**src/rtl/sat_accumulator.sv**
```systemverilog
`default_nettype none
// ============================================================================
//  Module   : sat_accumulator (with helper Adder_16bit)
//  Purpose  : Multi-cycle saturating accumulate stage. A command (Len, Sub)
//             is taken in IDLE, then Len signed operands are consumed over a
//             valid/ready handshake and folded into a running saturating
//             sum/difference starting from 0. The final value and a sticky
//             overflow flag are offered over an output valid/ready handshake.
//  Ports    : clk, rst (async, active-high)
//             Start, Len[CNT_W-1:0], Sub        - command, sampled in IDLE
//             InValid, InData[WIDTH-1:0], InReady - operand stream
//             OutValid, OutReady, Result, Overflow - result handshake
//             Busy                               - state != IDLE
//  Revision : 1.0 - initial release
// ============================================================================

// ----------------------------------------------------------------------------
//  Adder_16bit : combinational saturating add/subtract.
//  Ports : A, B (signed operands), Sub (0: A+B, 1: A-B),
//          Sum (saturated result), Overflow (this step saturated)
// ----------------------------------------------------------------------------
module Adder_16bit #(
  parameter int WIDTH = 16
) (
  input  logic [WIDTH-1:0] A,
  input  logic [WIDTH-1:0] B,
  input  logic             Sub,
  output logic [WIDTH-1:0] Sum,
  output logic             Overflow
);

  logic [WIDTH-1:0] wrap_sum;
  logic             eff_sign;

  always_comb begin
    wrap_sum = Sub ? (A - B) : (A + B);
    // Sign of the operand actually added: subtracting flips B's sign.
    eff_sign = B[WIDTH-1] ^ Sub;
    Overflow = (eff_sign == A[WIDTH-1]) && (wrap_sum[WIDTH-1] != A[WIDTH-1]);
    if (Overflow) begin
      // Saturate toward the side the accumulator was already on.
      Sum = A[WIDTH-1] ? {1'b1, {(WIDTH-1){1'b0}}} : {1'b0, {(WIDTH-1){1'b1}}};
    end else begin
      Sum = wrap_sum;
    end
  end

endmodule

// ----------------------------------------------------------------------------
//  sat_accumulator : top level
// ----------------------------------------------------------------------------
module sat_accumulator #(
  parameter int WIDTH = 16,
  parameter int CNT_W = 4
) (
  input  logic             clk,
  input  logic             rst,
  input  logic             Start,
  input  logic [CNT_W-1:0] Len,
  input  logic             Sub,
  input  logic             InValid,
  input  logic [WIDTH-1:0] InData,
  output logic             InReady,
  output logic             OutValid,
  input  logic             OutReady,
  output logic [WIDTH-1:0] Result,
  output logic             Overflow,
  output logic             Busy
);

  typedef enum logic [1:0] {
    ST_IDLE = 2'd0,
    ST_ACC  = 2'd1,
    ST_DONE = 2'd2
  } state_t;

  state_t           state_q, state_d;
  logic [WIDTH-1:0] acc_q, acc_d;
  logic [CNT_W-1:0] rem_q, rem_d;
  logic             sub_q, sub_d;
  logic             sticky_q, sticky_d;

  logic [WIDTH-1:0] add_sum;
  logic             add_ovf;

  Adder_16bit #(
    .WIDTH (WIDTH)
  ) u_adder (
    .A        (acc_q),
    .B        (InData),
    .Sub      (sub_q),
    .Sum      (add_sum),
    .Overflow (add_ovf)
  );

  always_comb begin
    state_d  = state_q;
    acc_d    = acc_q;
    rem_d    = rem_q;
    sub_d    = sub_q;
    sticky_d = sticky_q;
    case (state_q)
      ST_IDLE: begin
        if (Start) begin
          acc_d    = '0;
          sticky_d = 1'b0;
          if (Len != '0) begin
            rem_d   = Len;
            sub_d   = Sub;
            state_d = ST_ACC;
          end else begin
            state_d = ST_DONE;
          end
        end
      end
      ST_ACC: begin
        // InReady is always high here, so InValid alone marks an accepted beat.
        if (InValid) begin
          acc_d    = add_sum;
          sticky_d = sticky_q | add_ovf;
          rem_d    = rem_q - CNT_W'(1);
          if (rem_q == CNT_W'(1)) begin
            state_d = ST_DONE;
          end
        end
      end
      ST_DONE: begin
        if (OutReady) begin
          state_d = ST_IDLE;
        end
      end
      default: begin
        state_d = ST_IDLE;
      end
    endcase
  end

  always_ff @(posedge clk or posedge rst) begin
    if (rst) begin
      state_q  <= ST_IDLE;
      acc_q    <= '0;
      rem_q    <= '0;
      sub_q    <= 1'b0;
      sticky_q <= 1'b0;
    end else begin
      state_q  <= state_d;
      acc_q    <= acc_d;
      rem_q    <= rem_d;
      sub_q    <= sub_d;
      sticky_q <= sticky_d;
    end
  end

  // Outputs come straight from registers or decoded state only, so reset
  // clears them immediately and no input reaches an output combinationally.
  assign InReady  = (state_q == ST_ACC);
  assign OutValid = (state_q == ST_DONE);
  assign Busy     = (state_q != ST_IDLE);
  assign Result   = acc_q;
  assign Overflow = sticky_q;

endmodule
`default_nettype wire

```
**config.mk**
```make
export PLATFORM = asap7
export DESIGN_NAME = sat_accumulator
export DESIGN_NICKNAME = d
export VERILOG_FILES = /design/src/rtl/sat_accumulator.sv
export SDC_FILE = /design/constraint.sdc
export NUM_CORES = 1
export LEC_CHECK = 0
export ABC_AREA = 1
export BUFFER_PORTS_ARGS = -buffer_cell BUFx4_ASAP7_75t_R
export CAP_MARGIN = 10
export CELL_PAD_IN_SITES_DETAIL_PLACEMENT = 1
export CELL_PAD_IN_SITES_GLOBAL_PLACEMENT = 2
export CORE_AREA = 2 2 14 14.2
export CORNER = TC
export CTS_CLUSTER_DIAMETER = 50
export CTS_CLUSTER_SIZE = 25
export DETAILED_ROUTE_END_ITERATION = 10
export DIE_AREA = 0 0 16 16.2
export PLACE_DENSITY_LB_ADDON = 0.08
export SYNTH_ARGS = -nofsm -noshare
export SYNTH_HDL_FRONTEND = slang
export SYNTH_SLANG_ARGS = --single-unit
```
**constraint.sdc**
```tcl
# times in ps, capacitances in fF
create_clock -name clk -period 390 [get_ports clk]
set_clock_uncertainty 5 [all_clocks]
set_input_delay 39 -clock clk [delete_from_list [all_inputs] [get_ports clk]]
set_output_delay 39 -clock clk [all_outputs]
set_load 1 [all_outputs]
```
==> results of run 1 <==
==> metrics by stage <==
stage	cell area [um2]	TNS [ps]	instances	setup WS, ps	hold slack [ps]
global placement	63.7	-967	660	-59.4	53.5
floorplan	49.0	-661	440	-49.7	43.3
detailed placement	63.7	-1079	660	-66.8	54.1
CTS	64.8	-1023	670	-62.7	1.02
global route	65.8	-1325	676	-83.0	0.316
finish	65.8	-939	676	-59.6	1.04
==> area by class of cell <==
| class | instances | area, um2 |
|---|---|---|
| Multi-Input combinational cell | 311 | 35.1 |
| Inverter | 75 | 3.46 |
| Tie cell | 24 | 1.05 |
| Fill cell | 1026 | 76.0 |
| Clock buffer | 3 | 0.306 |
| Timing Repair Buffer | 150 | 14.1 |
| Tap cell | 88 | 2.57 |
| Clock inverter | 1 | 0.0729 |
| Sequential cell | 24 | 9.10 |
==> registers in the layout, indices dropped and copies added, names as in the netlist <==
signal,count
Result,16
Overflow,1
state_q,2
rem_q,4
sub_q,1
==> logic make-up after synthesis <==
| kind of cell | Yosys count | share of synthesized area (%) |
|---|---|---|
| compound gates | 128 | 29.9 |
| xor+xnor | 25 | 8.43 |
| flops | 24 | 19.0 |
| fa+ha+maj | 2 | 0.700 |
| simple gates | 154 | 33.0 |
| buf+inv | 83 | 8.89 |
| other cells | 1 | 0.0913 |
==> path summary, 6_finish.rpt <==
check,startpoint,end,slack [ps],cells past startpoint
worst max-delay path,sub_q$_DFFE_PP0P_,Result[6]$_DFFE_PP0P_,-60,14
worst min-delay path,OutReady,state_q[1]$_DFFE_PP0P_,1,3
worst max register to register,sub_q$_DFFE_PP0P_,Result[6]$_DFFE_PP0P_,-60,14
worst min register to register,Overflow$_DFFE_PP0P_,Overflow$_DFFE_PP0P_,53,1
max in group asynchronous,rst,Result[11]$_DFFE_PP0P_,308,2
min in group asynchronous,rst,Result[1]$_DFFE_PP0P_,36,2
==> critical path, cell delays in order, from the launching register on <==
cell         delay [ps]
DFFASRHQNx1          82
INVx6                16
AOI21x1              27
NOR3x1               33
XOR2x2               42
XOR2x1               34
NAND2x1              23
NOR2x1               23
AOI21x1              24
BUFx6f               23
AOI21x1              10
OAI21x1              27
BUFx3                28
AO21x1               18
AO21x1               18
==> per-layer routing <==
layer | global-route usage, % | vias to the layer above | share of wire [%]
M3 | 13.3 | 114 | 53
M4 | 1.51 | 28 | 5.0
M2 | 11.8 | 2134 | 39
M1 | - | 1652 | -
M5 | 1.36 | 0 | 3.1
M7 | 0 | - | 0
M6 | 0 | 0 | 0
==> power by group through the flow <==
stage / Combinational, mW / Sequential [mW] / Clock [mW]
2_1_floorplan: 0.778 / 0.155 / 0
4_1_cts: 1.10 / 0.162 / 0.0429
6_report: 1.12 / 0.161 / 0.0426
3_3_place_gp: 1.07 / 0.163 / 0
3_5_place_dp: 1.08 / 0.163 / 0
5_1_grt: 1.18 / 0.164 / 0.0450
==> cells in the final DEF, fill, tap and decap left out, types with 3 or more instances in the layout <==
| master | n |
|---|---|
| BUFx3 | 99 |
| INVx1 | 70 |
| NOR2x1 | 50 |
| BUFx4 | 48 |
| OAI21x1 | 39 |
| AOI21x1 | 38 |
| NAND2x1 | 34 |
| DFFASRHQNx1 | 24 |
| TIEHIx1 | 24 |
| AO21x1 | 24 |
| AND2x2 | 20 |
| XOR2x2 | 19 |
| OA21x2 | 19 |
| NAND3x1 | 12 |
| NAND2x2 | 10 |
| AND3x1 | 8 |
| NOR2x2 | 8 |
| BUFx6f | 6 |
| OR2x2 | 4 |
| XNOR2x2 | 4 |
| OR4x1 | 3 |
==> repair_timing <==
| action | 4_1_cts | 5_1_grt |
|---|---|---|
| setup buffers | 5 | 5 |
| cloned | 1 | 1 |
| pin swaps | 2 | 7 |
| gates resized for setup | 4 | 4 |
| hold endpoints to repair | 0 | 0 |
| endpoints found under the setup margin | 17 | 17 |
==> results.py, run 1 <==
metrics = {
    "detailed_routing": {
        "wl_m2_um": 489,
        "via_count": 3928,
        "drt-initial-drc-count": 42,
        "wl_m4_um": 63,
        "wl_um": 1250,
        "final_antenna_net_count": 0,
        "drc": 0,
        "drtPass1Iterations": 2,
        "wl_m3_um": 658,
        "avgViaCountPerCell": 5.81,
        "avgRoutedWirePerCell_um": 1.85,
    },
    "floorplan": {
        "initial_utilization_pct": 33.8,
        "ioPinCount": 46,
        "dieArea_um2": 259,
        "die_h_um": 16.2,
        "rows": 44,
        "core_um2": 142,
        "die_x_um": 16,
    },
    "cts": {
        "insertion_delay_ps": 57,
        "cts_hold_buf": 0,
        "htree_num_levels": 1,
        "clock_sinks": 24,
        "cts_root_buf": "BUFx4",
        "path_clk_slew_ps": 32,
        "clockBufferDepth": 2,
        "cts_tree": "done",
        "numCtsBuffers": 3,
    },
    "yosys": {
        "synthTopCellsByArea": "DFFASRHQNx1 (19%), OAI21x1 (9.5%), AOI21x1 (9.3%)",
        "synth_area_leader_cell": "DFFASRHQNx1",
        "yosysUniqueCellTypes": 37,
        "syn_area_per_cell_um2": 0.115,
        "synth_most_common_cell": "INVx1",
        "postSynth.asyncResetShare_pct": 100,
        "ys.flop_type": "DFFASRHQNx1",
        "ys_seq_area_share_pct": 19.0,
        "synth_commonest_cells": "INVx1 (70), NOR2x1 (50), OAI21x1 (39), AOI21x1 (38), NAND2x1 (35)",
        "ys_seq_elements": 24,
        "yosys_warnings": 1,
        "synthCells": 417,
        "synth_top_area_share_pct": 19.0,
        "synth_area_um2": 47.9,
    },
    "setup_path": {
        "endpoint_kind": "flop",
        "arrival_ps": 487,
        "path_class": "reg2reg",
        "cp-start-kind": "flop",
        "path_max_fanout": 5,
        "crit_required_ps": 427,
    },
    "sta": {
        "worstMarginPinSlew_ps": 221,
        "drv_slew": 0,
        "slew_headroom_pct": 30.8,
        "hold_viol": 0,
        "fin_crit_ps": 450,
        "max_freq_mhz": 2220,
        "rsz0062_at_grt": "yes",
        "setup_violations": 17,
        "setup_ws_ps": -59.6,
        "fin_crit_sh_pct": 115,
    },
    "power": {
        "p_total_mw": 1.32,
        "ir_worst_vdd_mv": 4.60,
        "p_leak_nw": 52.2,
        "pwr-share-seq_pct": 12.2,
        "swShare_pct": 47.8,
        "p_int_mw": 0.690,
        "p_per_area_mw_per_mm2": 20100,
        "p_sw_mw": 0.631,
        "clkPwrFrac_pct": 3.2,
        "combPwrFrac_pct": 84.6,
    },
    "finish": {
        "final_util_pct": 46.4,
        "final_layout_size_suffix_gt1_share_pct": 42.2,
        "antenna_cells": 0,
        "fin_nets": 616,
        "area.growth.synth_to_final_pct": 37.4,
    },
    "min_path": {
        "min_path_type": "in2reg",
    },
    "global_routing": {
        "grt_max_degree": 25,
        "grt_usage_pct": 5.84,
        "grt_first_pass_wirelength_um": 1980,
        "grt_pass1_vias": 4092,
        "grt_overflow": 0,
    },
    "flow_run": {
        "drv_cap": 0,
    },
    "status": {
        "outcome": "complete, but fails checks",
        "violations": "setup timing",
    },
    "place": {
        "gp_congestion": 0.543,
        "dp_hpwl_um": 1090,
        "io_buffers": 45,
    },
}
Power figures use the tool's default switching activity.
==> run 2, diff against run 1 <==
==> config.mk (replaced) <==
export PLATFORM = asap7
export DESIGN_NAME = sat_accumulator
export DESIGN_NICKNAME = d
export VERILOG_FILES = /design/src/rtl/sat_accumulator.sv
export SDC_FILE = /design/constraint.sdc
export NUM_CORES = 1
export LEC_CHECK = 0
export BUFFER_PORTS_ARGS = -buffer_cell BUFx4_ASAP7_75t_R
export CAP_MARGIN = 10
export CELL_PAD_IN_SITES_DETAIL_PLACEMENT = 1
export CELL_PAD_IN_SITES_GLOBAL_PLACEMENT = 2
export CORE_AREA = 1.5 1.5 13.2 13.4
export CORNER = TC
export CTS_CLUSTER_DIAMETER = 50
export CTS_CLUSTER_SIZE = 25
export DETAILED_ROUTE_END_ITERATION = 10
export DIE_AREA = 0 0 14.7 14.9
export PLACE_DENSITY_LB_ADDON = 0.08
export SLEW_MARGIN = 20
export SYNTH_ARGS = -nofsm -noshare
export SYNTH_HDL_FRONTEND = slang
export SYNTH_SLANG_ARGS = --single-unit
==> run 2 against run 1 <==
Against the previous run: routed wire length up 2.0%; via count increased by 5.7%; the run still ends with setup timing unresolved; maximum frequency grew 2.5%; largest cell class unchanged; critical endpoint is now Result[12]$_DFFE_PP0P_; cell count is 8.4% lower.
==> results.py, run 2 <==
metrics = {
    "status": {
        "outcome": "complete, but fails checks",
        "violations": "setup timing",
    },
    "global_routing": {
        "globalRoutem4Util_pct": 1.57,
        "grt_pass1_vias": 4112,
        "grt_overflow": 0,
        "m3_usage_pct": 16.1,
        "grt_max_degree": 25,
        "grt.m2_usage_pct": 14.9,
        "grt-busiest-layer": "M3",
        "grt_first_pass_wirelength_um": 2040,
        "grt_usage_pct": 7.08,
    },
    "detailed_routing": {
        "drtPass1Iterations": 4,
        "drt-initial-drc-count": 81,
        "final_antenna_net_count": 0,
        "wl_m4_um": 55,
        "wl_m3_um": 705,
        "wl_um": 1280,
        "via_count": 4153,
        "drc": 0,
        "wl_m2_um": 488,
        "avgRoutedWirePerCell_um": 2.06,
        "avgViaCountPerCell": 6.71,
    },
    "min_path": {
        "hp-start": "Len[1]",
        "whs_path_depth": 3,
        "min_path_type": "in2reg",
        "hold-path-endpoint": "rem_q[1]$_DFFE_PP0P_",
    },
    "setup_path": {
        "regToRegSetupSlack_ps": -49,
        "path_class": "reg2reg",
        "arrival_ps": 475,
        "crit_required_ps": 427,
        "path_max_fanout": 6,
        "r2r-start": "sub_q$_DFFE_PP0P_",
        "crit_start": "sub_q$_DFFE_PP0P_",
        "cp-start-kind": "flop",
        "rr_endpoint": "Result[12]$_DFFE_PP0P_",
        "rr_worst_depth": 11,
        "endpoint_kind": "flop",
    },
    "finish": {
        "fin_nets": 561,
        "seq_area_um2": 9.10,
        "antenna_cells": 0,
        "mostFrequentLayoutCells": "BUFx3 (92), BUFx4 (48), INVx1 (35), AND2x2 (27)",
        "final_util_pct": 46.3,
        "final_layout_size_suffix_gt1_share_pct": 52.5,
        "fin_area_um2": 62.7,
        "largest_reg_flops": 16,
        "multiInputGateArea_um2": 34.6,
        "nFillCells": 954,
        "final_common_cell": "BUFx3",
        "area.growth.synth_to_final_pct": 34.8,
        "fin_cells": 619,
    },
    "floorplan": {
        "die_x_um": 14.7,
        "ioPinCount": 46,
        "die_h_um": 14.9,
        "rows": 43,
        "core_um2": 135,
        "dieArea_um2": 219,
        "initial_utilization_pct": 34.4,
    },
    "yosys": {
        "synth_top_area_share_pct": 19.6,
        "synth_commonest_cells": "INVx1 (35), AND2x2 (27), AO21x1 (25), DFFASRHQNx1 (24), AND3x1 (22)",
        "synth_area_um2": 46.5,
        "postSynth.asyncResetShare_pct": 100,
        "syn_area_per_cell_um2": 0.122,
        "ys_seq_elements": 24,
        "synthCells": 380,
        "yosys_warnings": 1,
        "synth_area_leader_cell": "DFFASRHQNx1",
        "yosysUniqueCellTypes": 45,
        "ys_seq_area_share_pct": 19.6,
        "synthTopCellsByArea": "DFFASRHQNx1 (20%), XNOR2x2 (6.9%), AND2x2 (5.1%)",
        "synth_most_common_cell": "INVx1",
        "ys.flop_type": "DFFASRHQNx1",
    },
    "cts": {
        "cts_root_buf": "BUFx4",
        "numCtsBuffers": 3,
        "clockBufferDepth": 2,
        "clock_sinks": 24,
        "cts_tree": "done",
        "insertion_delay_ps": 57,
        "htree_num_levels": 1,
        "path_clk_slew_ps": 29,
    },
    "sta": {
        "hold_viol": 0,
        "setup_ws_ps": -48.6,
        "worst_hold_slack_ps": 2.46,
        "fin_crit_sh_pct": 112,
        "rsz0062_at_grt": "yes",
        "worstMarginPinSlew_ps": 224,
        "tns_ps": -708,
        "max_freq_mhz": 2280,
        "setup_violations": 17,
        "slew_headroom_pct": 30.1,
        "drv_slew": 0,
        "fin_crit_ps": 439,
    },
    "power": {
        "p_leak_nw": 52.2,
        "p_per_area_mw_per_mm2": 18800,
        "ir_worst_vdd_mv": 4.93,
        "p_total_mw": 1.18,
    },
    "place": {
        "place_area_um2": 61.1,
        "dp_hpwl_um": 1040,
        "gp_congestion": 0.549,
        "dp_slack_ps": -93.9,
        "placed_cells": 606,
        "io_buffers": 45,
    },
    "flow_run": {
        "drv_cap": 0,
    },
}
run 2: critical path, cell delays in order, from the launching register on:
cell,delay [ps]
DFFASRHQNx1,64
BUFx6f,26
BUFx6f,21
OA31x2,27
XOR2x2,42
OA22x2,28
AOI211x1,26
AO221x2,50
OA211x2,45
NOR3x2,26
AND4x1,36
AO211x2,23
run 2: worst max-delay path by stage:
stage	endpoint	slack (ps)
floorplan	Result[12]$_DFFE_PP0P_	-67
global placement	Result[12]$_DFFE_PP0P_	-90
detailed placement	Result[12]$_DFFE_PP0P_	-94
CTS	Result[14]$_DFFE_PP0P_	-52
global route	Result[5]$_DFFE_PP0P_	-61
finish	Result[12]$_DFFE_PP0P_	-49
run 2: logic make-up (layout without fill, tap and decap cells):
group	count (synthesis)	in the layout	synth area share, %
simple gates	155	157	32.2
compound gates	101	101	26.3
buf+inv	54	182	6.77
xor+xnor	35	35	12.1
flops	24	24	19.6
fa+ha+maj	10	10	2.98
other cells	1	24	0.0940
run 2: what timing repair did:
action                                 in CTS  in global routing
gates resized for setup                     3                  4
setup endpoints to repair                  17                 17
pin swaps                                   9                 16
setup buffers                               4                  2
endpoints found under the hold margin       1                  0
hold buffers                                1                  0
cloned                                      1                  1
run 2: layer usage:
metal	share of wire, %	vias to the layer above
M6	0	0
M3	55	136
M2	38	2345
M7	0	-
M5	2.1	0
M1	-	1640
M4	4.3	32
run 2: report_power, final:
part	internal, mW	total (mW)	switching [mW]
Combinational	0.561	0.982	0.421
Sequential	0.114	0.148	0.0340
Clock	0.0226	0.0481	0.0254
run 2: final cells by class:
cell class	count	area share, %
multi-input cells	303	55.2
flip-flops and latches	24	14.5
tie cells	24	1.67
well taps	86	4.00
clock buffers	4	0.767
repair buffers	143	21.4
inverters	35	2.44
==> run 3, diff against run 2 <==
--- a/config.mk
+++ b/config.mk
@@ -15,7 +15,7 @@
 export CTS_CLUSTER_SIZE = 25
 export DETAILED_ROUTE_END_ITERATION = 10
 export DIE_AREA = 0 0 14.7 14.9
-export PLACE_DENSITY_LB_ADDON = 0.08
+export PLACE_DENSITY = 0.88
 export SLEW_MARGIN = 20
 export SYNTH_ARGS = -nofsm -noshare
 export SYNTH_HDL_FRONTEND = slang
==> run 3 against run 2 <==
Against the previous run: the run still ends with setup timing unresolved; sequential power barely moved; worst hold slack improved by 0.78 ps; non-clock buffer count fell by 1.
==> results.py, run 3 (synthesis results as in run 2) <==
metrics = {
    "min_path": {
        "hp-start": "Len[1]",
        "whs_path_depth": 3,
        "min_path_type": "in2reg",
        "hold-path-endpoint": "rem_q[1]$_DFFE_PP0P_",
    },
    "finish": {
        "final_common_cell": "BUFx3",
        "nFillCells": 926,
        "fin_nets": 560,
        "area.growth.synth_to_final_pct": 35.0,
        "antenna_cells": 0,
        "final_layout_size_suffix_gt1_share_pct": 52.6,
        "final_util_pct": 46.4,
        "mostFrequentLayoutCells": "BUFx3 (89), BUFx4 (48), INVx1 (34), AND2x2 (26), AO21x1 (25)",
        "largest_reg_flops": 16,
    },
    "global_routing": {
        "grt_pass1_vias": 4168,
        "grt_first_pass_wirelength_um": 2000,
        "grt_max_degree": 25,
        "grt.m2_usage_pct": 14.5,
        "grt-busiest-layer": "M3",
        "m3_usage_pct": 15.9,
        "grt_overflow": 0,
        "grt_usage_pct": 6.91,
        "globalRoutem4Util_pct": 1.28,
    },
    "detailed_routing": {
        "final_antenna_net_count": 0,
        "wl_m2_um": 483,
        "via_count": 4196,
        "avgRoutedWirePerCell_um": 2.05,
        "avgViaCountPerCell": 6.79,
        "wl_m3_um": 694,
        "wl_um": 1270,
        "drt-initial-drc-count": 64,
        "drtPass1Iterations": 4,
        "wl_m4_um": 60,
        "drc": 0,
    },
    "place": {
        "dp_hpwl_um": 1030,
        "gp_congestion": 0.537,
        "io_buffers": 45,
    },
    "power": {
        "p_leak_nw": 52.4,
        "ir_worst_vdd_mv": 5.10,
        "p_per_area_mw_per_mm2": 19000,
        "p_total_mw": 1.19,
    },
    "cts": {
        "cts_tree": "done",
        "path_clk_slew_ps": 28,
        "numCtsBuffers": 3,
        "clockBufferDepth": 2,
        "cts_root_buf": "BUFx4",
        "insertion_delay_ps": 55,
        "htree_num_levels": 1,
        "clock_sinks": 24,
    },
    "sta": {
        "tns_ps": -690,
        "worst_hold_slack_ps": 3.24,
        "max_freq_mhz": 2270,
        "fin_crit_sh_pct": 113,
        "setup_violations": 17,
        "worstMarginPinSlew_ps": 217,
        "slew_headroom_pct": 32.1,
        "rsz0062_at_grt": "yes",
        "drv_slew": 0,
        "fin_crit_ps": 440,
        "setup_ws_ps": -49.6,
        "hold_viol": 0,
    },
    "floorplan": {
        "initial_utilization_pct": 34.4,
        "ioPinCount": 46,
        "die_h_um": 14.9,
        "dieArea_um2": 219,
        "core_um2": 135,
        "rows": 43,
        "die_x_um": 14.7,
    },
    "flow_run": {
        "drv_cap": 0,
    },
    "setup_path": {
        "crit_required_ps": 424,
        "rr_worst_depth": 13,
        "endpoint_kind": "flop",
        "rr_endpoint": "Result[14]$_DFFE_PP0P_",
        "cp-start-kind": "flop",
        "r2r-start": "sub_q$_DFFE_PP0P_",
        "arrival_ps": 474,
        "path_max_fanout": 7,
        "path_class": "reg2reg",
        "regToRegSetupSlack_ps": -50,
    },
    "status": {
        "outcome": "complete, but fails checks",
        "violations": "setup timing",
    },
}
run 3: how the worst max path moves through the flow:
stage	start	depth (start not counted)	endpoint
6_report	sub_q$_DFFE_PP0P_	13	Result[14]$_DFFE_PP0P_
5_1_grt	sub_q$_DFFE_PP0P_	13	Result[14]$_DFFE_PP0P_
4_1_cts	sub_q$_DFFE_PP0P_	13	Result[14]$_DFFE_PP0P_
3_5_place_dp	InData[3]	12	Result[12]$_DFFE_PP0P_
3_3_place_gp	InData[3]	12	Result[12]$_DFFE_PP0P_
2_1_floorplan	sub_q$_DFFE_PP0P_	13	Result[12]$_DFFE_PP0P_
run 3: what timing repair did:
item / in CTS / in global routing
hold buffers: 1 / 0
resized for setup: 2 / 3
setup endpoints to repair: 17 / 17
gates cloned: 2 / 0
setup buffers: 5 / 4
endpoints found under the hold margin: 1 / 0
pin swaps: 7 / 9
run 3: stage by stage:
step	std cells	area, um2	setup WS (ps)
floorplan	403	47.7	-67.4
finish	618	62.8	-49.6
CTS	614	62.4	-47.4
detailed placement	602	61.0	-97.6
global placement	602	61.0	-93.6
global route	618	62.8	-62.3
run 3: report_power, final:
group	total (mW)	internal, mW	switching (mW)
logic	0.999	0.572	0.427
registers	0.147	0.114	0.0334
clock network	0.0471	0.0226	0.0244
total	1.19	0.709	0.485
run 3: final cells by class:
class	count	area [um2]	area share [%]
repair buffers	142	13.5	21.4
well taps	86	2.51	3.99
flip-flops and latches	24	9.10	14.5
inverters	35	1.55	2.46
tie cells	24	1.05	1.67
multi-input cells	303	34.7	55.2
clock buffers	4	0.481	0.766
run 3: critical path, stage by stage (launching register included):
cell and delay (ps):
DFFASRHQNx1 64, BUFx6f 26, NAND2x2 14, XNOR2x2 39
FAx1 29, INVx1 15, MAJx2 29, AO221x1 35
AO33x2 44, NOR2x1 17, AO21x1 25, AO221x1 31
XOR2x2 23, AO221x1 24
run 3: metal layers:
layer,part of all wire [%],up-vias
M7,0,-
M6,0,0
M5,2.4,0
M4,4.7,27
M3,55,159
M2,38,2372
M1,-,1638
